This design was run with a modified .lib file in place of the original IHP SG13G2 PDK's. Gate delays, capacitances and power were changed (see the excerpt below), so these are not the results of the original IHP SG13G2. The PDK's .lef, .gds and wire RC files are unchanged.

`config.mk`:
```
export PLATFORM = ihp-sg13g2
export DESIGN_NAME = gpu_palette_clut_flat
export DESIGN_NICKNAME = d
export VERILOG_FILES = /design/src/rtl/gpu_palette_clut_if.sv /design/src/rtl/gpu_palette_clut.sv /design/src/flat_wrapper.sv
export SDC_FILE = /design/constraint.sdc
export NUM_CORES = 1
export LEC_CHECK = 0
export BUFFER_PORTS_ARGS = -buffer_cell sg13g2_buf_2
export CELL_PAD_IN_SITES_DETAIL_PLACEMENT = 1
export CELL_PAD_IN_SITES_GLOBAL_PLACEMENT = 1
export CORE_MARGIN = 35
export CORE_UTILIZATION = 35
export CTS_CLUSTER_SIZE = 5
export DETAILED_ROUTE_END_ITERATION = 10
export HOLD_SLACK_MARGIN = 0.05
export LIB_FILES = /design/modified/sg13g2_stdcell_typ_1p20V_25C.lib
export PLACE_DENSITY = 0.63
export SLEW_MARGIN = 30
export SYNTH_ARGS = -nofsm -noshare
export SYNTH_HDL_FRONTEND = slang
export SYNTH_SLANG_ARGS = --single-unit
```
`constraint.sdc`:
```
create_clock -name clk -period 2.2 [get_ports clk]
set_input_delay 0.33 -clock clk [delete_from_list [all_inputs] [get_ports clk]]
set_output_delay 0.33 -clock clk [all_outputs]
set_load 0.01 [all_outputs]
```
`src/rtl/gpu_palette_clut_if.sv`:
```
// Bus bundle for the palette CLUT: CPU write/readback port plus the pixel lookup path.
// The master modport is the CPU/pixel source side, the slave modport is the CLUT itself.
interface gpu_palette_clut_if #(
  parameter int INDEX_W = 4,
  parameter int COMP_W  = 4,
  parameter int OUT_W   = 8
);
  logic               wr_addr_we;
  logic [INDEX_W-1:0] wr_addr;
  logic               wr_data_we;
  logic [COMP_W-1:0]  wr_data;
  logic               rd_addr_we;
  logic [INDEX_W-1:0] rd_addr;
  logic               rd_data_re;
  logic [COMP_W-1:0]  rd_data;
  logic               pix_valid_in;
  logic [INDEX_W-1:0] pix_index;
  logic               pix_valid_out;
  logic [OUT_W-1:0]   rgb_r;
  logic [OUT_W-1:0]   rgb_g;
  logic [OUT_W-1:0]   rgb_b;

  modport master (
    output wr_addr_we, wr_addr, wr_data_we, wr_data,
    output rd_addr_we, rd_addr, rd_data_re,
    output pix_valid_in, pix_index,
    input  rd_data, pix_valid_out, rgb_r, rgb_g, rgb_b
  );

  modport slave (
    input  wr_addr_we, wr_addr, wr_data_we, wr_data,
    input  rd_addr_we, rd_addr, rd_data_re,
    input  pix_valid_in, pix_index,
    output rd_data, pix_valid_out, rgb_r, rgb_g, rgb_b
  );
endinterface

```
`src/rtl/gpu_palette_clut.sv`:
```
// Parametrised colour lookup table: sequenced R/G/B CPU writes with atomic commit, 2-stage pixel lookup.
// Optional CPU readback port is enabled by defining GPU_PALETTE_READBACK_EN.
module gpu_palette_clut #(
  parameter int INDEX_W = 4,
  parameter int COMP_W  = 4,
  parameter int OUT_W   = 8
) (
  input logic              clk,
  input logic              rst_n,
  gpu_palette_clut_if.slave bus
);
  localparam int DEPTH = 1 << INDEX_W;
  localparam int ENT_W = 3 * COMP_W;

  typedef enum logic [1:0] {PH_R = 2'd0, PH_G = 2'd1, PH_B = 2'd2} phase_e;

  // Reset ramp value: replicate narrow indices, otherwise keep the index MSBs.
  function automatic logic [COMP_W-1:0] expComp(input logic [INDEX_W-1:0] idx);
    logic [COMP_W-1:0] r;
    int src;
    r = '0;
    for (int k = 0; k < COMP_W; k++) begin
      src = (INDEX_W < COMP_W) ? (INDEX_W - 1 - (k % INDEX_W)) : (INDEX_W - 1 - k);
      r[COMP_W-1-k] = idx[src];
    end
    return r;
  endfunction

  function automatic logic [OUT_W-1:0] expOut(input logic [COMP_W-1:0] c);
    logic [OUT_W-1:0] r;
    r = '0;
    for (int k = 0; k < OUT_W; k++) begin
      r[OUT_W-1-k] = c[COMP_W-1-(k % COMP_W)];
    end
    return r;
  endfunction

  logic [ENT_W-1:0]   mem_q [DEPTH];
  phase_e             wrPhase_q, wrPhase_d;
  logic [INDEX_W-1:0] wrIdx_q, wrIdx_d;
  logic [COMP_W-1:0]  stgR_q, stgR_d, stgG_q, stgG_d;
  logic               commitEn;

  always_ff @(posedge clk) begin
    if (!rst_n) wrPhase_q <= PH_R;
    else        wrPhase_q <= wrPhase_d;
  end

  always_comb begin
    wrPhase_d = wrPhase_q;
    if (bus.wr_addr_we) begin
      wrPhase_d = PH_R;
    end else if (bus.wr_data_we) begin
      case (wrPhase_q)
        PH_R:    wrPhase_d = PH_G;
        PH_G:    wrPhase_d = PH_B;
        default: wrPhase_d = PH_R;
      endcase
    end
  end

  // An address load wins over a same-cycle data write and drops any staged components.
  always_comb begin
    commitEn = 1'b0;
    wrIdx_d  = wrIdx_q;
    stgR_d   = stgR_q;
    stgG_d   = stgG_q;
    if (bus.wr_addr_we) begin
      wrIdx_d = bus.wr_addr;
      stgR_d  = '0;
      stgG_d  = '0;
    end else if (bus.wr_data_we) begin
      case (wrPhase_q)
        PH_R:    stgR_d = bus.wr_data;
        PH_G:    stgG_d = bus.wr_data;
        default: begin
          commitEn = 1'b1;
          wrIdx_d  = wrIdx_q + 1'b1;
        end
      endcase
    end
  end

  always_ff @(posedge clk) begin
    if (!rst_n) begin
      wrIdx_q <= '0;
      stgR_q  <= '0;
      stgG_q  <= '0;
      for (int i = 0; i < DEPTH; i++) begin
        mem_q[i] <= {3{expComp(INDEX_W'(i))}};
      end
    end else begin
      wrIdx_q <= wrIdx_d;
      stgR_q  <= stgR_d;
      stgG_q  <= stgG_d;
      if (commitEn) mem_q[wrIdx_q] <= {stgR_q, stgG_q, bus.wr_data};
    end
  end

  logic               s1Valid_q;
  logic [ENT_W-1:0]   s1Entry_q;
  logic               pixValid_q;
  logic [OUT_W-1:0]   rgbR_q, rgbG_q, rgbB_q;

  // Stage 1 samples the array before any same-cycle commit lands, so a collision sees the old entry.
  always_ff @(posedge clk) begin
    if (!rst_n) begin
      s1Valid_q  <= 1'b0;
      s1Entry_q  <= '0;
      pixValid_q <= 1'b0;
      rgbR_q     <= '0;
      rgbG_q     <= '0;
      rgbB_q     <= '0;
    end else begin
      s1Valid_q  <= bus.pix_valid_in;
      pixValid_q <= s1Valid_q;
      if (bus.pix_valid_in) s1Entry_q <= mem_q[bus.pix_index];
      if (s1Valid_q) begin
        rgbR_q <= expOut(s1Entry_q[ENT_W-1 -: COMP_W]);
        rgbG_q <= expOut(s1Entry_q[2*COMP_W-1 -: COMP_W]);
        rgbB_q <= expOut(s1Entry_q[COMP_W-1:0]);
      end
    end
  end

  assign bus.pix_valid_out = pixValid_q;
  assign bus.rgb_r         = rgbR_q;
  assign bus.rgb_g         = rgbG_q;
  assign bus.rgb_b         = rgbB_q;

`ifdef GPU_PALETTE_READBACK_EN
  phase_e             rdPhase_q, rdPhase_d;
  logic [INDEX_W-1:0] rdIdx_q, rdIdx_d;
  logic [COMP_W-1:0]  rdData_q, rdData_d;
  logic [ENT_W-1:0]   rdEntry;

  always_comb begin
    rdEntry   = mem_q[rdIdx_q];
    rdPhase_d = rdPhase_q;
    rdIdx_d   = rdIdx_q;
    rdData_d  = rdData_q;
    if (bus.rd_addr_we) begin
      rdIdx_d   = bus.rd_addr;
      rdPhase_d = PH_R;
    end else if (bus.rd_data_re) begin
      case (rdPhase_q)
        PH_R: begin
          rdData_d  = rdEntry[ENT_W-1 -: COMP_W];
          rdPhase_d = PH_G;
        end
        PH_G: begin
          rdData_d  = rdEntry[2*COMP_W-1 -: COMP_W];
          rdPhase_d = PH_B;
        end
        default: begin
          rdData_d  = rdEntry[COMP_W-1:0];
          rdPhase_d = PH_R;
          rdIdx_d   = rdIdx_q + 1'b1;
        end
      endcase
    end
  end

  always_ff @(posedge clk) begin
    if (!rst_n) begin
      rdPhase_q <= PH_R;
      rdIdx_q   <= '0;
      rdData_q  <= '0;
    end else begin
      rdPhase_q <= rdPhase_d;
      rdIdx_q   <= rdIdx_d;
      rdData_q  <= rdData_d;
    end
  end

  assign bus.rd_data = rdData_q;
`else
  logic unusedRd;
  assign unusedRd    = ^{bus.rd_addr_we, bus.rd_addr, bus.rd_data_re};
  assign bus.rd_data = '0;
`endif
endmodule

```
`src/flat_wrapper.sv`:
```
// flat-port wrapper written by rule: the top's interface ports become plain ports
module gpu_palette_clut_flat 
#(
  parameter int INDEX_W = 4,
  parameter int COMP_W  = 4,
  parameter int OUT_W   = 8
)
  (clk, rst_n, bus_wr_addr_we, bus_wr_addr, bus_wr_data_we, bus_wr_data, bus_rd_addr_we, bus_rd_addr, bus_rd_data_re, bus_pix_valid_in, bus_pix_index, bus_rd_data, bus_pix_valid_out, bus_rgb_r, bus_rgb_g, bus_rgb_b);
  gpu_palette_clut_if #(.INDEX_W(INDEX_W), .COMP_W(COMP_W), .OUT_W(OUT_W)) bus_i ();
  input logic clk;
  input logic rst_n;
  input wire logic [$bits(bus_i.wr_addr_we)-1:0] bus_wr_addr_we;
  input wire logic [$bits(bus_i.wr_addr)-1:0] bus_wr_addr;
  input wire logic [$bits(bus_i.wr_data_we)-1:0] bus_wr_data_we;
  input wire logic [$bits(bus_i.wr_data)-1:0] bus_wr_data;
  input wire logic [$bits(bus_i.rd_addr_we)-1:0] bus_rd_addr_we;
  input wire logic [$bits(bus_i.rd_addr)-1:0] bus_rd_addr;
  input wire logic [$bits(bus_i.rd_data_re)-1:0] bus_rd_data_re;
  input wire logic [$bits(bus_i.pix_valid_in)-1:0] bus_pix_valid_in;
  input wire logic [$bits(bus_i.pix_index)-1:0] bus_pix_index;
  output wire logic [$bits(bus_i.rd_data)-1:0] bus_rd_data;
  output wire logic [$bits(bus_i.pix_valid_out)-1:0] bus_pix_valid_out;
  output wire logic [$bits(bus_i.rgb_r)-1:0] bus_rgb_r;
  output wire logic [$bits(bus_i.rgb_g)-1:0] bus_rgb_g;
  output wire logic [$bits(bus_i.rgb_b)-1:0] bus_rgb_b;
  assign bus_i.wr_addr_we = bus_wr_addr_we;
  assign bus_i.wr_addr = bus_wr_addr;
  assign bus_i.wr_data_we = bus_wr_data_we;
  assign bus_i.wr_data = bus_wr_data;
  assign bus_i.rd_addr_we = bus_rd_addr_we;
  assign bus_i.rd_addr = bus_rd_addr;
  assign bus_i.rd_data_re = bus_rd_data_re;
  assign bus_i.pix_valid_in = bus_pix_valid_in;
  assign bus_i.pix_index = bus_pix_index;
  assign bus_rd_data = bus_i.rd_data;
  assign bus_pix_valid_out = bus_i.pix_valid_out;
  assign bus_rgb_r = bus_i.rgb_r;
  assign bus_rgb_g = bus_i.rgb_g;
  assign bus_rgb_b = bus_i.rgb_b;
  gpu_palette_clut #(.INDEX_W(INDEX_W), .COMP_W(COMP_W), .OUT_W(OUT_W)) u_core (.clk(clk), .rst_n(rst_n), .bus(bus_i));
endmodule
```
`ihp-sg13g2_excerpts/config.mk`:
```
# Excerpt of ihp-sg13g2/config.mk
# A value set with ?= is a default, which the design's own settings replace.
export DONT_USE_CELLS += \
sg13g2_lgcp_1 \
sg13g2_sighold \
sg13g2_slgcp_1 \
sg13g2_dfrbp_2
export MIN_ROUTING_LAYER    ?= Metal2
export MAX_ROUTING_LAYER    ?= Metal5
```
`ihp-sg13g2_excerpts/tech.lef`:
```
# Excerpt of ihp-sg13g2/lef/sg13g2_tech.lef
LAYER Metal2
  TYPE ROUTING ;
  DIRECTION VERTICAL ;
  PITCH 0.48 ;
  WIDTH 0.20 ;
END Metal2
LAYER Metal3
  TYPE ROUTING ;
  DIRECTION HORIZONTAL ;
  PITCH 0.42 ;
  WIDTH 0.20 ;
END Metal3
LAYER Metal4
  TYPE ROUTING ;
  DIRECTION VERTICAL ;
  PITCH 0.48 ;
  WIDTH 0.20 ;
END Metal4
LAYER Metal5
  TYPE ROUTING ;
  DIRECTION HORIZONTAL ;
  PITCH 0.42 ;
  WIDTH 0.20 ;
END Metal5
# Excerpt of ihp-sg13g2/lef/sg13g2_stdcell.lef
SITE CoreSite
  CLASS CORE ;
  SIZE 0.48 BY 3.78 ;
END CoreSite
```
`ihp-sg13g2_excerpts/setRC.tcl`:
```
# Excerpt of ihp-sg13g2/setRC.tcl
# kohm/um and pF/um, for estimates until the routed wires are extracted.
set_layer_rc -layer Metal2 -resistance 2.53519E-03 -capacitance 1.69121E-04
set_layer_rc -layer Metal3 -resistance 1.54329E-03 -capacitance 1.82832E-04
set_layer_rc -layer Metal4 -resistance 6.31424E-04 -capacitance 1.66454E-04
set_layer_rc -layer Metal5 -resistance 6.84051E-04 -capacitance 8.57431E-05
set_wire_rc -signal -resistance 2.07259E-03 -capacitance 1.73072E-04
set_wire_rc -clock -resistance 2.48603E-03 -capacitance 1.44812E-04
```
`ihp-sg13g2_excerpts/modified/cells.lib`:
```
/* Modified .lib (not the original IHP SG13G2 values) */
/* An excerpt, not the whole library; the values are the modified ones that the flow read. It holds,
   for a selection of cell families, the type with the most instances after synthesis of the first
   run. Some cells of the worst setup path after synthesis of the first run are included. Some of
   that path's arcs have their delay table, with only the index points near the path's slews and
   loads. Of an arc's conditions, only those that set its delay on the path are kept. The other
   tables are samples, cut to their first index points. Other cells, attributes and tables are
   omitted. */
/* /design/modified/sg13g2_stdcell_typ_1p20V_25C.lib (modified) */
library (sg13g2_stdcell_typ_1p20V_25C) {
  delay_model : table_lookup;
  capacitive_load_unit (1,pf);
  leakage_power_unit : "1pW";
  time_unit : "1ns";
  voltage_unit : "1V";
  nom_voltage : 1.2;
  power_lut_template (POWER_7x7ds1) {
    variable_1 : input_transition_time;
    variable_2 : total_output_net_capacitance;
  }
  lu_table_template (TIMING_DELAY_7x7ds1) {
    variable_1 : input_net_transition;
    variable_2 : total_output_net_capacitance;
  }
  power_lut_template (passive_POWER_7x1ds1) {
    variable_1 : input_transition_time;
  }
  cell (sg13g2_a21oi_1) {
    area : 9.072;
    cell_leakage_power : 82.4234;
    pin (Y) {
      direction : "output";
      function : "!((A1*A2)+B1)";
      max_capacitance : 0.3;
      timing () {
        related_pin : "A1";
        timing_sense : negative_unate;
        timing_type : combinational;
        cell_rise (TIMING_DELAY_7x7ds1) {
          index_1 ("0.0186, 0.0966");
          index_2 ("0.001, 0.0234");
          values ( \
            "0.0469102, 0.178703", \
            "0.0726478, 0.211162" \
          );
        }
      }
    }
    pin (A1) {
      direction : "input";
      capacitance : 0.0029235;
    }
    pin (A2) {
      direction : "input";
      capacitance : 0.00295801;
    }
    pin (B1) {
      direction : "input";
      capacitance : 0.00279194;
    }
  }
  cell (sg13g2_and2_1) {
    area : 9.072;
    cell_leakage_power : 71.5572;
    pin (X) {
      direction : "output";
      function : "(A*B)";
      max_capacitance : 0.3;
      timing () {
        related_pin : "A";
        timing_sense : positive_unate;
        timing_type : combinational;
        cell_rise (TIMING_DELAY_7x7ds1) {
          index_1 ("0.0186, 0.0966, 0.174");
          index_2 ("0.001, 0.0234, 0.039");
          values ( \
            "0.0921535, 0.187764, 0.248511", \
            "0.136897, 0.233861, 0.294502", \
            "0.166259, 0.264371, 0.325327" \
          );
        }
      }
    }
    pin (A) {
      direction : "input";
      capacitance : 0.00180522;
    }
    pin (B) {
      direction : "input";
      capacitance : 0.00180065;
    }
  }
  cell (sg13g2_buf_1) {
    area : 7.2576;
    cell_leakage_power : 47.4363;
    pin (X) {
      direction : "output";
      function : "A";
      max_capacitance : 0.3;
      timing () {
        related_pin : "A";
        timing_sense : positive_unate;
        timing_type : combinational;
        cell_fall (TIMING_DELAY_7x7ds1) {
          index_1 ("0.0186, 0.0966");
          index_2 ("0.001, 0.0234, 0.039");
          values ( \
            "0.0521713, 0.106812, 0.141346", \
            "0.0846265, 0.140715, 0.175314" \
          );
        }
      }
    }
    pin (A) {
      direction : "input";
      capacitance : 0.00224076;
    }
  }
  cell (sg13g2_buf_8) {
    area : 23.5872;
    pin (X) {
      direction : "output";
      function : "A";
      max_capacitance : 2.4;
      timing () {
        related_pin : "A";
        timing_sense : positive_unate;
        timing_type : combinational;
        cell_fall (TIMING_DELAY_7x7ds1) {
          index_1 ("0.0186, 0.0966, 0.174");
          index_2 ("0.001, 0.1872");
          values ( \
            "0.0624104, 0.127298", \
            "0.099196, 0.165281", \
            "0.123688, 0.191915" \
          );
        }
      }
    }
    pin (A) {
      direction : "input";
      capacitance : 0.00848012;
    }
  }
  cell (sg13g2_dfrbpq_1) {
    area : 48.9888;
    cell_leakage_power : 188.891;
    pin (Q) {
      direction : "output";
      function : "IQ";
      max_capacitance : 0.3;
      timing () {
        related_pin : "CLK";
        timing_sense : non_unate;
        timing_type : rising_edge;
        cell_rise (TIMING_DELAY_7x7ds1) {
          index_1 ("0.0186, 0.0966");
          index_2 ("0.001, 0.0234");
          values ( \
            "0.246973, 0.350058", \
            "0.306335, 0.410329" \
          );
        }
      }
    }
    pin (CLK) {
      direction : "input";
      capacitance : 0.00240962;
      internal_power () {
        rise_power (passive_POWER_7x1ds1) {
          index_1 ("0.0186, 0.0966");
          values ( \
            "0.0141399, 0.0136454" \
          );
        }
      }
    }
    pin (D) {
      direction : "input";
      capacitance : 0.00123507;
    }
    pin (RESET_B) {
      direction : "input";
      capacitance : 0.00442539;
    }
    ff (IQ,IQN) {
      clear : "RESET_B'";
      clocked_on : "CLK";
      next_state : "D";
    }
  }
  cell (sg13g2_inv_1) {
    area : 5.4432;
    cell_leakage_power : 28.3514;
    pin (Y) {
      direction : "output";
      function : "!(A)";
      max_capacitance : 0.3;
      timing () {
        related_pin : "A";
        timing_sense : negative_unate;
        timing_type : combinational;
        cell_rise (TIMING_DELAY_7x7ds1) {
          index_1 ("0.0186, 0.0966, 0.174");
          index_2 ("0.001, 0.0234");
          values ( \
            "0.0363995, 0.150268", \
            "0.0705051, 0.225461", \
            "0.087543, 0.285023" \
          );
        }
      }
    }
    pin (A) {
      direction : "input";
      capacitance : 0.0026954;
    }
  }
  cell (sg13g2_mux4_1) {
    area : 38.1024;
    cell_leakage_power : 204.589;
    pin (X) {
      direction : "output";
      function : "(A0*(!S0*!S1))+(A1*(S0*!S1))+(A2*(!S0*S1))+(A3*(S0*S1))";
      max_capacitance : 0.3;
      timing () {
        related_pin : "A0";
        timing_sense : positive_unate;
        timing_type : combinational;
        cell_rise (TIMING_DELAY_7x7ds1) {
          index_1 ("0.0186, 0.0966");
          index_2 ("0.001, 0.0234, 0.039");
          values ( \
            "0.188365, 0.29753, 0.359135", \
            "0.233511, 0.34286, 0.404488" \
          );
        }
      }
    }
    pin (A0) {
      direction : "input";
      capacitance : 0.00203115;
    }
    pin (A1) {
      direction : "input";
      capacitance : 0.00201461;
    }
    pin (A2) {
      direction : "input";
      capacitance : 0.00203017;
    }
    pin (A3) {
      direction : "input";
      capacitance : 0.00207525;
    }
    pin (S0) {
      direction : "input";
      capacitance : 0.00602161;
    }
    pin (S1) {
      direction : "input";
      capacitance : 0.00366318;
    }
  }
  cell (sg13g2_nand2_1) {
    area : 7.2576;
    cell_leakage_power : 60.1217;
    pin (Y) {
      direction : "output";
      function : "!(A*B)";
      max_capacitance : 0.3;
      internal_power () {
        related_pin : "B";
        rise_power (POWER_7x7ds1) {
          index_1 ("0.0186, 0.0966, 0.174");
          index_2 ("0.001, 0.0234, 0.039");
          values ( \
            "0.00312658, 0.00336306, 0.0033235", \
            "0.00288207, 0.00314487, 0.0031532", \
            "0.00306854, 0.00304603, 0.00310551" \
          );
        }
      }
    }
    pin (A) {
      direction : "input";
      capacitance : 0.00236646;
    }
    pin (B) {
      direction : "input";
      capacitance : 0.00244206;
    }
  }
  cell (sg13g2_nand2b_2) {
    area : 14.5152;
    pin (Y) {
      direction : "output";
      function : "!(!A_N*B)";
      max_capacitance : 0.6;
      timing () {
        related_pin : "A_N";
        timing_sense : positive_unate;
        timing_type : combinational;
        cell_fall (TIMING_DELAY_7x7ds1) {
          index_1 ("0.0186, 0.0966");
          index_2 ("0.001, 0.0468");
          values ( \
            "0.0850557, 0.190115", \
            "0.123611, 0.228897" \
          );
        }
      }
    }
    pin (A_N) {
      direction : "input";
      capacitance : 0.00180374;
    }
    pin (B) {
      direction : "input";
      capacitance : 0.00460484;
    }
  }
  cell (sg13g2_nand3_1) {
    area : 9.072;
    pin (Y) {
      direction : "output";
      function : "!(A*B*C)";
      max_capacitance : 0.3;
      timing () {
        related_pin : "C";
        timing_sense : negative_unate;
        timing_type : combinational;
        cell_rise (TIMING_DELAY_7x7ds1) {
          index_1 ("0.0186, 0.0966");
          index_2 ("0.001, 0.0234");
          values ( \
            "0.0317005, 0.096853", \
            "0.0623711, 0.140988" \
          );
        }
      }
    }
    pin (A) {
      direction : "input";
      capacitance : 0.00236141;
    }
    pin (B) {
      direction : "input";
      capacitance : 0.00246778;
    }
    pin (C) {
      direction : "input";
      capacitance : 0.00244292;
    }
  }
  cell (sg13g2_nor2_1) {
    area : 7.2576;
    cell_leakage_power : 33.1694;
    pin (Y) {
      direction : "output";
      function : "!(A+B)";
      max_capacitance : 0.3;
      timing () {
        related_pin : "A";
        timing_sense : negative_unate;
        timing_type : combinational;
        cell_rise (TIMING_DELAY_7x7ds1) {
          index_1 ("0.0186, 0.0966, 0.174");
          index_2 ("0.001, 0.0234");
          values ( \
            "0.0633413, 0.261105", \
            "0.099072, 0.3081", \
            "0.118487, 0.349106" \
          );
        }
      }
    }
    pin (A) {
      direction : "input";
      capacitance : 0.00240214;
    }
    pin (B) {
      direction : "input";
      capacitance : 0.00230606;
    }
  }
  cell (sg13g2_o21ai_1) {
    area : 9.072;
    cell_leakage_power : 79.7832;
    pin (Y) {
      direction : "output";
      function : "!((A1+A2)*B1)";
      max_capacitance : 0.3;
      timing () {
        related_pin : "B1";
        timing_sense : negative_unate;
        timing_type : combinational;
        when : "(!A1 * A2)";
        cell_fall (TIMING_DELAY_7x7ds1) {
          index_1 ("0.0186, 0.0966");
          index_2 ("0.001, 0.0234, 0.039");
          values ( \
            "0.0335858, 0.137963, 0.208654", \
            "0.0564506, 0.181396, 0.25315" \
          );
        }
      }
      internal_power () {
        related_pin : "B1";
        rise_power (POWER_7x7ds1) {
          index_1 ("0.0186, 0.0966");
          index_2 ("0.001, 0.0234");
          values ( \
            "0.00243386, 0.00317192", \
            "0.00221345, 0.00283272" \
          );
        }
      }
    }
    pin (A1) {
      direction : "input";
      capacitance : 0.00279839;
    }
    pin (A2) {
      direction : "input";
      capacitance : 0.0027727;
    }
    pin (B1) {
      direction : "input";
      capacitance : 0.00266399;
    }
  }
  cell (sg13g2_or2_1) {
    area : 9.072;
    cell_leakage_power : 45.958;
    pin (X) {
      direction : "output";
      function : "(A+B)";
      max_capacitance : 0.3;
      timing () {
        related_pin : "A";
        timing_sense : positive_unate;
        timing_type : combinational;
        cell_fall (TIMING_DELAY_7x7ds1) {
          index_1 ("0.0186, 0.0966");
          index_2 ("0.001, 0.0234");
          values ( \
            "0.122401, 0.207736", \
            "0.161156, 0.247577" \
          );
        }
      }
    }
    pin (A) {
      direction : "input";
      capacitance : 0.00199969;
    }
    pin (B) {
      direction : "input";
      capacitance : 0.00186067;
    }
  }
  cell (sg13g2_or4_1) {
    area : 14.5152;
    pin (X) {
      direction : "output";
      function : "(A+B+C+D)";
      max_capacitance : 0.3;
      timing () {
        related_pin : "C";
        timing_sense : positive_unate;
        timing_type : combinational;
        cell_fall (TIMING_DELAY_7x7ds1) {
          index_1 ("0.0186, 0.0966");
          index_2 ("0.001, 0.0234, 0.039");
          values ( \
            "0.219434, 0.333798, 0.388967", \
            "0.253262, 0.368469, 0.423414" \
          );
        }
      }
    }
    pin (A) {
      direction : "input";
      capacitance : 0.00209616;
    }
    pin (B) {
      direction : "input";
      capacitance : 0.00202269;
    }
    pin (C) {
      direction : "input";
      capacitance : 0.00199616;
    }
    pin (D) {
      direction : "input";
      capacitance : 0.00192965;
    }
  }
  cell (sg13g2_tiehi) {
    area : 7.2576;
    cell_leakage_power : 44.7109;
    pin (L_HI) {
      direction : "output";
      function : "1";
    }
  }
  cell (sg13g2_xnor2_1) {
    area : 14.5152;
    cell_leakage_power : 79.8545;
    pin (Y) {
      direction : "output";
      function : "!(A^B)";
      max_capacitance : 0.3;
      timing () {
        related_pin : "A";
        timing_sense : non_unate;
        timing_type : combinational;
        cell_rise (TIMING_DELAY_7x7ds1) {
          index_1 ("0.0186, 0.0966");
          index_2 ("0.001, 0.0234, 0.039");
          values ( \
            "0.0679951, 0.233019, 0.345434", \
            "0.102422, 0.273229, 0.386099" \
          );
        }
      }
    }
    pin (A) {
      direction : "input";
      capacitance : 0.00562179;
    }
    pin (B) {
      direction : "input";
      capacitance : 0.00508831;
    }
  }
}
```
The following results are with the modified .lib, not the original.
# --- Yosys cells after proc, flatten, opt, wreduce, memory -nomap -nowiden ---
# Memory sizes are Yosys's and may differ from the RTL's. A register that Yosys moved wholly into a read port is not among the register bits.
# Index checks and enable logic that the tools add are counted.
word_totals:
  register_bits: 40
  ramBits: 192
  input_bits: 23
  out_inout_bits: 29
  wordCells: 37
  mem_count: 1
mem_list:
  columns: ["memory", "depth", "width", "read_ports", "rd_clocked_by_memory_dff", "write_ports", "line", "source"]
  rows:
  - ["u_core.mem_q", 16, 12, 1, 1, 16, "gpu_palette_clut.sv:38", "logic [ENT_W-1:0] mem_q [DEPTH];"]
classes:
  addsub: 1
  n_eq_ne: 2
  n_mux: 14
  bitwise_logic: 1
  reduce_logical: 9
ops:
  columns: ["cell", "n"]
  rows:
  - ["$mux 4", 4]
  - ["$mux 12", 1]
  - ["$reduce_or 12->1", 1]
  - ["$mux 1", 8]
  - ["$reduce_and 2->1", 3]
  - ["$add 4x1->4 const B", 1]
  - ["$pmux 2 s2", 1]
  - ["$reduce_or 2->1", 2]
  - ["$eq 2x1->1 const B", 1]
  - ["$logic_not 2->1", 1]
  - ["$ne 2x1->1 const B", 1]
  - ["$reduce_bool 2->1", 1]
  - ["$logic_not 1->1", 1]
  - ["$not 1->1", 1]

# --- Depth between registers and ports, before layout ---
# Gate-level depths: netlist of the first run.
logic_depth:
  ltp_word: 10
  mapped_depth: 9
  depth_no_buf: 5

# --- Worst setup path before layout of the first run ---
# No wires, ideal clock.
synth_path:
  path_kind: "input to register"
  startpoint: "input port bus_wr_addr_we"
  endpoint: "memory u_core.mem_q[12][9] in the netlist's numbering"
  setup_ns: 0.207
  t_arrival_ns: 1.227
  required_ns: 1.993
  path_slack_ns: 0.765
  stages: 9
  path_buffers: 4
  cell_sequence: "buf_8 -> nand2b_2 -> or4_1 -> buf_2 -> or2_1 -> buf_1 -> buf_4 -> nand3_1 -> o21ai_1"
synth_lines:
  columns: ["item", "line", "source"]
  rows:
  - ["start: declaration", "flat_wrapper.sv:12", "input wire logic [$bits(bus_i.wr_addr_we)-1:0] bus_wr_addr_we;"]
  - ["end: declaration", "gpu_palette_clut.sv:38", null]

# --- Use of the excerpt's cells after synthesis of the first run ---
synth_cells_by_type:
  columns: ["cell", "n", "total_area_um2"]
  rows:
  - ["dfrbpq_1", 232, 11365.4]
  - ["nand2_1", 207, 1502.3]
  - ["o21ai_1", 152, 1378.9]
  - ["a21oi_1", 114, 1034.2]
  - ["nor2_1", 101, 733.0]
  - ["buf_1", 75, 544.3]
  - ["nand3_1", 72, 653.2]
  - ["inv_1", 17, 92.5]
  - ["mux4_1", 12, 457.2]
  - ["buf_8", 12, 283.0]
  - ["and2_1", 7, 63.5]
  - ["or2_1", 4, 36.3]
  - ["xnor2_1", 3, 43.5]
  - ["nand2b_2", 1, 14.5]
  - ["or4_1", 1, 14.5]
  - ["tiehi", 1, 7.3]
  - ["other types (19)", 270, 2833.2]
  - ["all cells", 1281, 21057.0]

# --- Cell delays on the worst setup path before layout of the first run ---
# No wires, ideal clock.
synth_path_start:
  path_kind: "input to register"
  port_arrival_ns: 0.3300
synth_path_arcs:
  columns: ["cell", "pins", "edge_in_out", "input_slew_ns", "load_pF", "cell_delay_ns"]
  rows:
  - ["buf_8", "A -> X", "fall -> fall", 0.0000, 0.0267, 0.0626]
  - ["nand2b_2", "A_N -> Y", "fall -> fall", 0.0247, 0.0134, 0.1165]
  - ["or4_1", "C -> X", "fall -> fall", 0.0554, 0.0026, 0.2433]
  - ["buf_2", "A -> X", "fall -> fall", 0.0542, 0.0131, 0.0931]
  - ["or2_1", "A -> X", "fall -> fall", 0.0340, 0.0022, 0.1347]
  - ["buf_1", "A -> X", "fall -> fall", 0.0354, 0.0082, 0.0768]
  - ["buf_4", "A -> X", "fall -> fall", 0.0354, 0.0251, 0.0864]
  - ["nand3_1", "C -> Y", "fall -> rise", 0.0340, 0.0027, 0.0430]
  - ["o21ai_1", "B1 -> Y", "rise -> fall", 0.0400, 0.0012, 0.0411]
synth_capture:
  t_arrival_ns: 1.2275
  required_ns: 1.9928
  path_slack_ns: 0.7654

The following results are with the modified .lib, not the original.
==> results of run 1 <==
[final cells by class]
| cell class | count | area (µm²) |
|---|---|---|
| Clock buffer | 58 | 2410 |
| Timing Repair Buffer | 216 | 1700 |
| Inverter | 18 | 99.8 |
| Tie cell | 236 | 1710 |
| Fill cell | 4110 | 33900 |
| Multi-Input combinational cell | 883 | 8070 |
| Sequential cell | 232 | 11400 |
[where the power goes]
part           internal, µW  total (µW)  switching (µW)
Clock                  4310        5780            1470
Combinational           152         383             231
Sequential             7050        7070            17.7
[metrics by stage]
step,area [µm²],util [%],hold WS [ns],setup TNS (ns)
floorplan,22800,-,0.380,0
global placement,22900,38.6,0.395,0
detailed placement,22900,38.6,0.399,-0.0285
CTS,25300,42.7,0.201,0
global route,25400,42.8,0.191,0
finish,25400,42.8,0.226,0
[cells by family after synthesis]
kind of cell,synth area share (%)
multiplexers,2.86
buffers and inverters,7.65
other,0.0689
AND/OR/NAND/NOR,22.3
AO/OA/AOI/OAI,12.8
XOR/XNOR,0.276
flip-flops,54.0
[worst min-delay path by stage]
stage | slack [ns] | endpoint | start
floorplan | 0.38 | u_core.mem_q[13][1] | u_core.mem_q[13][1]
global placement | 0.40 | u_core.mem_q[3][2] | u_core.mem_q[3][2]
detailed placement | 0.40 | u_core.mem_q[3][2] | u_core.mem_q[3][2]
CTS | 0.20 | u_core.mem_q[9][1] | bus_wr_data[1]
global route | 0.19 | u_core.mem_q[9][1] | bus_wr_data[1]
finish | 0.23 | u_core.mem_q[9][1] | bus_wr_data[1]
[Yosys cell counts, types with 14 or more instances]
| cell type | number |
|---|---|
| dfrbpq_1 | 232 |
| nor2_1 | 101 |
| o21ai_1 | 152 |
| buf_4 | 14 |
| buf_1 | 75 |
| buf_2 | 43 |
| inv_1 | 17 |
| nand4_1 | 14 |
| a21oi_1 | 114 |
| nor3_1 | 54 |
| a22oi_1 | 24 |
| nand2_1 | 207 |
| nand2b_1 | 87 |
| nand3_1 | 72 |
[routing by layer]
layer	share of wire (%)	GRT usage, %	up-vias
Metal2	55	15.3	4282
Metal4	0.50	0	0
Metal1	-	-	4985
Metal5	0	0	-
Metal3	44	10.0	49
[flip-flops by register name, summed over array words and instances (netlist names)]
name,cells
u_core.s1Valid_q,1
u_core.wrIdx_q,4
u_core.bus.pix_valid_out,1
u_core.wrPhase_q,2
u_core.s1Entry_q,12
u_core.mem_q,192
u_core.bus.rgb_b,4
u_core.stgR_q,4
u_core.bus.rgb_r,4
u_core.stgG_q,4
u_core.bus.rgb_g,4
[critical path, cell delays in order, from the launching register on]
cell and delay, ns:
dfrbpq_1 0.37, and2_1 0.25, nand4_1 0.35, nor2_2 0.50, buf_1 0.27, nor3_1 0.11
a21oi_1 0.07
[repair_timing]
action,4_1_cts,5_1_grt
cloned,0,0
setup buffers,3,4
gates resized for setup,0,0
setup endpoints to repair,3,18
pin swaps,1,3
endpoints found under the hold margin,0,0
==> results.py, run 1 <==
metrics = {
    "floorplanning": {
        "taps": 0,
        "core_area_mm2": 0.0592,
        "start_util_pct": 35.6,
        "die-area_mm2": 0.0994,
        "die_x_um": 315,
        "num_rows": 64,
        "ios": 52,
        "die_y_um": 315,
    },
    "timing": {
        "rsz0062_at_grt": "no",
        "fin_ws_ns": 0.0806,
        "worst_slew_pin_slew_ns": 0.484,
        "slew_headroom_pct": 80.7,
        "fanout_violations": 0,
        "period_minus_slack_ns": 2.12,
        "slew_violations": 0,
        "fmax_mhz": 472,
        "skew_ns": 0.00594,
        "fin_crit_sh_pct": 96.3,
        "finalSetupViolCount": 0,
        "hold_viol": 0,
    },
    "placed_design": {
        "portBuffers": 41,
        "post-place-ws_ns": -0.0153,
        "routabilityCongestion": 0.491,
        "hpwl_um": 35800,
        "place_inst": 1578,
    },
    "power_and_ir_drop": {
        "ir_worst_vdd_mv": 10.2,
        "finalPower_uw": 13200,
        "powerDensity_mw_per_mm2": 522,
        "p_leak_uw": 1.53,
    },
    "synth": {
        "synth_top_area_cell": "dfrbpq_1",
        "synth-seq-area-share_pct": 54.0,
        "yosys.cell_types.count": 35,
        "synthTopCellsByArea": "dfrbpq_1 (54%), nand2_1 (7.1%), o21ai_1 (6.5%)",
        "synth_cells": 1281,
        "synth_top_cell_area_share_pct": 54.0,
        "avgSynthCellArea_um2": 16.4,
        "synth_seq_cells": 232,
        "ys.flop_type": "dfrbpq_1",
        "netlist_area_mm2": 0.0211,
        "yosys_warnings": 1,
    },
    "hold_path": {
        "worst_hold_path_type": "in2reg",
        "min_path_cells": 3,
    },
    "detailed_routing": {
        "drtPass1Iterations": 4,
        "wl_um": 47500,
        "route.metal3.wl_um": 21000,
        "avgRoutedWirePerCell_um": 28.9,
        "dr_wl_metal4_um": 240,
        "vias": 9316,
        "via_per_inst": 5.67,
        "drc_errors": 0,
        "drt_iter0_markers": 307,
        "wl_metal2_um": 26300,
        "drtAntennaViolNets": 0,
    },
    "layout": {
        "synthToLayoutAreaGrowth_pct": 20.4,
        "drive_above_1_share_pct": 7.97,
        "layout.nets": 1666,
        "fin_cells": 1643,
        "final_cell_mix": "dfrbpq_1 (232), tiehi (232), nand2_1 (207), buf_1 (159), o21ai_1 (152)",
        "antenna_cells": 0,
    },
    "critical_path": {
        "ff2ff_path_depth": 6,
        "start_kind": "register",
        "reg2reg_slack_ns": 0.08,
        "r2r_start": "u_core.wrPhase_q[1]",
        "crit_end": "u_core.mem_q[6][10]",
        "crit_path_end_kind": "register",
        "crit_fanout": 8,
        "arrival_ns": 2.22,
        "required_ns": 2.30,
        "critPathKind": "reg2reg",
        "r2r-end": "u_core.mem_q[6][10]",
        "startpoint": "u_core.wrPhase_q[1]",
    },
    "global_routing": {
        "overflow": 0,
        "grt_max_degree": 9,
        "grt_pass1_wl_um": 71100,
        "antenna_found_initial": 0,
        "grt_usage_pct": 6.21,
        "grt_pass1_vias": 9824,
    },
    "cts": {
        "htreeDepth": 3,
        "clock_latency_ns": 0.31,
        "clock_tree.buffer_depth": 3,
        "root_buffer": "buf_8",
        "hold_buffers": 0,
        "cts.sinks": 232,
        "path_clk_slew_ns": 0.02,
        "cts-buffers-inserted": 56,
        "cts_tree": "built",
    },
    "status": {
        "status": "complete, no violations",
    },
    "job": {
        "drv_cap": 0,
    },
}
Note: power is estimated with default switching activity, not from simulation.
==> run 2, diff against run 1 <==
--- a/config.mk
+++ b/config.mk
@@ -10,6 +10,7 @@
 export CELL_PAD_IN_SITES_GLOBAL_PLACEMENT = 1
 export CORE_MARGIN = 35
 export CORE_UTILIZATION = 35
+export CTS_BUF_LIST = sg13g2_buf_16
 export CTS_CLUSTER_SIZE = 5
 export DETAILED_ROUTE_END_ITERATION = 10
 export HOLD_SLACK_MARGIN = 0.05
The following results are with the modified .lib, not the original.
==> run 2 against run 1 <==
Compared with the run above: fmax is 1.6% higher; wire length is 0.25% higher; critical path depth unchanged; clock-buffer cell count down 1; sequential power is essentially flat; total power increased by 3.0%; combinational power about the same; setup slack improved by 0.033 ns; critical path type unchanged; largest power group unchanged; highest routed layer unchanged.
==> results.py, run 2 (same netlist as run 1, synthesis figures left out) <==
metrics = {
    "layout": {
        "final_cell_mix": "dfrbpq_1 (232), tiehi (232), nand2_1 (207), buf_1 (160), o21ai_1 (152)",
        "regMostFlops": "u_core.mem_q",
        "layout.nets": 1666,
        "final_util_pct": 43.1,
        "fill_cells": 4098,
        "synthToLayoutAreaGrowth_pct": 21.3,
        "largest_register_ffs": 192,
        "antenna_cells": 0,
        "drive_above_1_share_pct": 7.91,
        "fin_cells": 1643,
        "reg_top3": "u_core.mem_q: 192 flops, u_core.s1Entry_q: 12 flops",
    },
    "floorplanning": {
        "die_x_um": 315,
        "die-area_mm2": 0.0994,
        "ios": 52,
        "num_rows": 64,
        "taps": 0,
        "die_y_um": 315,
        "start_util_pct": 35.6,
        "core_area_mm2": 0.0592,
    },
    "timing": {
        "fin_crit_sh_pct": 94.9,
        "fmax_mhz": 479,
        "fanout_violations": 0,
        "totalNegativeSetupSlack_ns": 0,
        "slew_violations": 0,
        "skew_ns": 0.00383,
        "slew_headroom_pct": 80.8,
        "rsz0062_at_grt": "no",
        "worst_slew_pin_slew_ns": 0.481,
        "fin_hold_ws_ns": 0.275,
        "hold_viol": 0,
        "period_minus_slack_ns": 2.09,
        "finalSetupViolCount": 0,
        "fin_ws_ns": 0.113,
    },
    "placed_design": {
        "place_inst": 1578,
        "post-place-ws_ns": -0.0153,
        "portBuffers": 41,
        "hpwl_um": 35800,
        "routabilityCongestion": 0.491,
    },
    "cts": {
        "path_clk_slew_ns": 0.02,
        "clock_tree.buffer_depth": 3,
        "root_buffer": "buf_16",
        "cts_tree": "built",
        "cts.sinks": 232,
        "cts-buffers-inserted": 56,
        "cts_resized": 0,
        "clock_latency_ns": 0.26,
        "htreeDepth": 3,
    },
    "global_routing": {
        "grt_pass1_wl_um": 71200,
        "antenna_found_initial": 0,
        "grt_pass1_vias": 9830,
        "overflow": 0,
        "grt_usage_pct": 6.21,
        "grt_max_degree": 9,
    },
    "hold_path": {
        "worst_hold_path_type": "in2reg",
        "min_path_cells": 3,
        "hold_end": "u_core.mem_q[9][1]",
        "min_from": "bus_wr_data[1]",
    },
    "critical_path": {
        "reg2reg_slack_ns": 0.11,
        "ff2ff_path_depth": 6,
        "r2r_start": "u_core.wrPhase_q[1]",
        "critPathKind": "reg2reg",
        "crit_path_end_kind": "register",
        "crit_fanout": 8,
        "r2r-end": "u_core.mem_q[6][10]",
        "start_kind": "register",
        "arrival_ns": 2.15,
        "required_ns": 2.26,
    },
    "detailed_routing": {
        "via_per_inst": 5.70,
        "drtPass1Iterations": 4,
        "drc_errors": 0,
        "avgRoutedWirePerCell_um": 29.0,
        "vias": 9358,
        "drtAntennaViolNets": 0,
        "wl_um": 47600,
        "drt_iter0_markers": 286,
    },
    "power_and_ir_drop": {
        "p_leak_uw": 1.52,
        "p_sw_uw": 1770,
        "switching_share_pct": 13.0,
        "ir_worst_vdd_mv": 7.30,
        "p_int_uw": 11900,
        "clockPowerShare_pct": 45.3,
        "powerDensity_mw_per_mm2": 534,
        "comb_power_share_pct": 2.8,
        "seqPwrFrac_pct": 51.9,
    },
    "status": {
        "status": "complete, no violations",
    },
    "job": {
        "drv_cap": 0,
    },
}
==> run 2: changes by cell type in the layout (fill, tap and decap cells not counted), sizes merged <==
cell / change
inv: +1
buf: -1
==> run 2: repair_timing <==
item                                    in CTS  in global routing
pin swaps                                    1                  3
hold buffers                                 0                  0
cloned                                       0                  0
setup buffers                                3                  4
endpoints found under the setup margin       3                 16
==> run 2: area by class of cell <==
class	count	area (µm²)	area share (%)
Sequential cell	232	11400	44.5
Tie cell	236	1710	6.71
Clock inverter	1	7.26	0.0284
Clock buffer	57	2590	10.1
Multi-Input combinational cell	883	8070	31.6
Timing Repair Buffer	216	1700	6.66
Inverter	18	99.8	0.391
==> run 2: power groups by stage <==
stage	Clock [µW]	Sequential, µW	Combinational (µW)
after detailed placement	0	7120	382
final	6180	7070	382
after global routing	6390	7070	433
after floorplan	0	7100	265
after CTS	6220	7070	383
after global placement	0	7120	379
==> run 2: metrics by stage <==
step,total power (µW),instance area [µm²]
2_1_floorplan,7370,22800
5_1_grt,13900,25500
6_report,13600,25500
3_5_place_dp,7500,22900
3_3_place_gp,7490,22900
4_1_cts,13700,25500
==> run 2: worst max-delay path by stage <==
stage | endpoint | slack, ns | cells past startpoint | from
after global routing | u_core.mem_q[6][5] | 0.007 | 6 | u_core.wrPhase_q[1]
after detailed placement | u_core.mem_q[2][1] | -0.02 | 7 | rst_n
final | u_core.mem_q[6][10] | 0.11 | 6 | u_core.wrPhase_q[1]
after CTS | u_core.mem_q[10][3] | 0.02 | 6 | u_core.wrPhase_q[1]
after floorplan | u_core.mem_q[12][9] | 0.77 | 9 | bus_wr_addr_we
after global placement | u_core.mem_q[10][11] | 0.04 | 7 | rst_n
==> run 2: worst max-delay path: stages (launching register included) <==
cell,delay [ns]
dfrbpq_1,0.36
and2_1,0.25
nand4_1,0.34
nor2_2,0.49
buf_1,0.26
nor3_1,0.11
a21oi_1,0.07
==> run 2: layer usage <==
layer   track usage (%)  vias up  wire length [µm]
Metal1                -     4980                 -
Metal2             15.4     4276             25800
Metal4                0        0               945
Metal3             9.94      102             20900
Metal5                0        -                 0
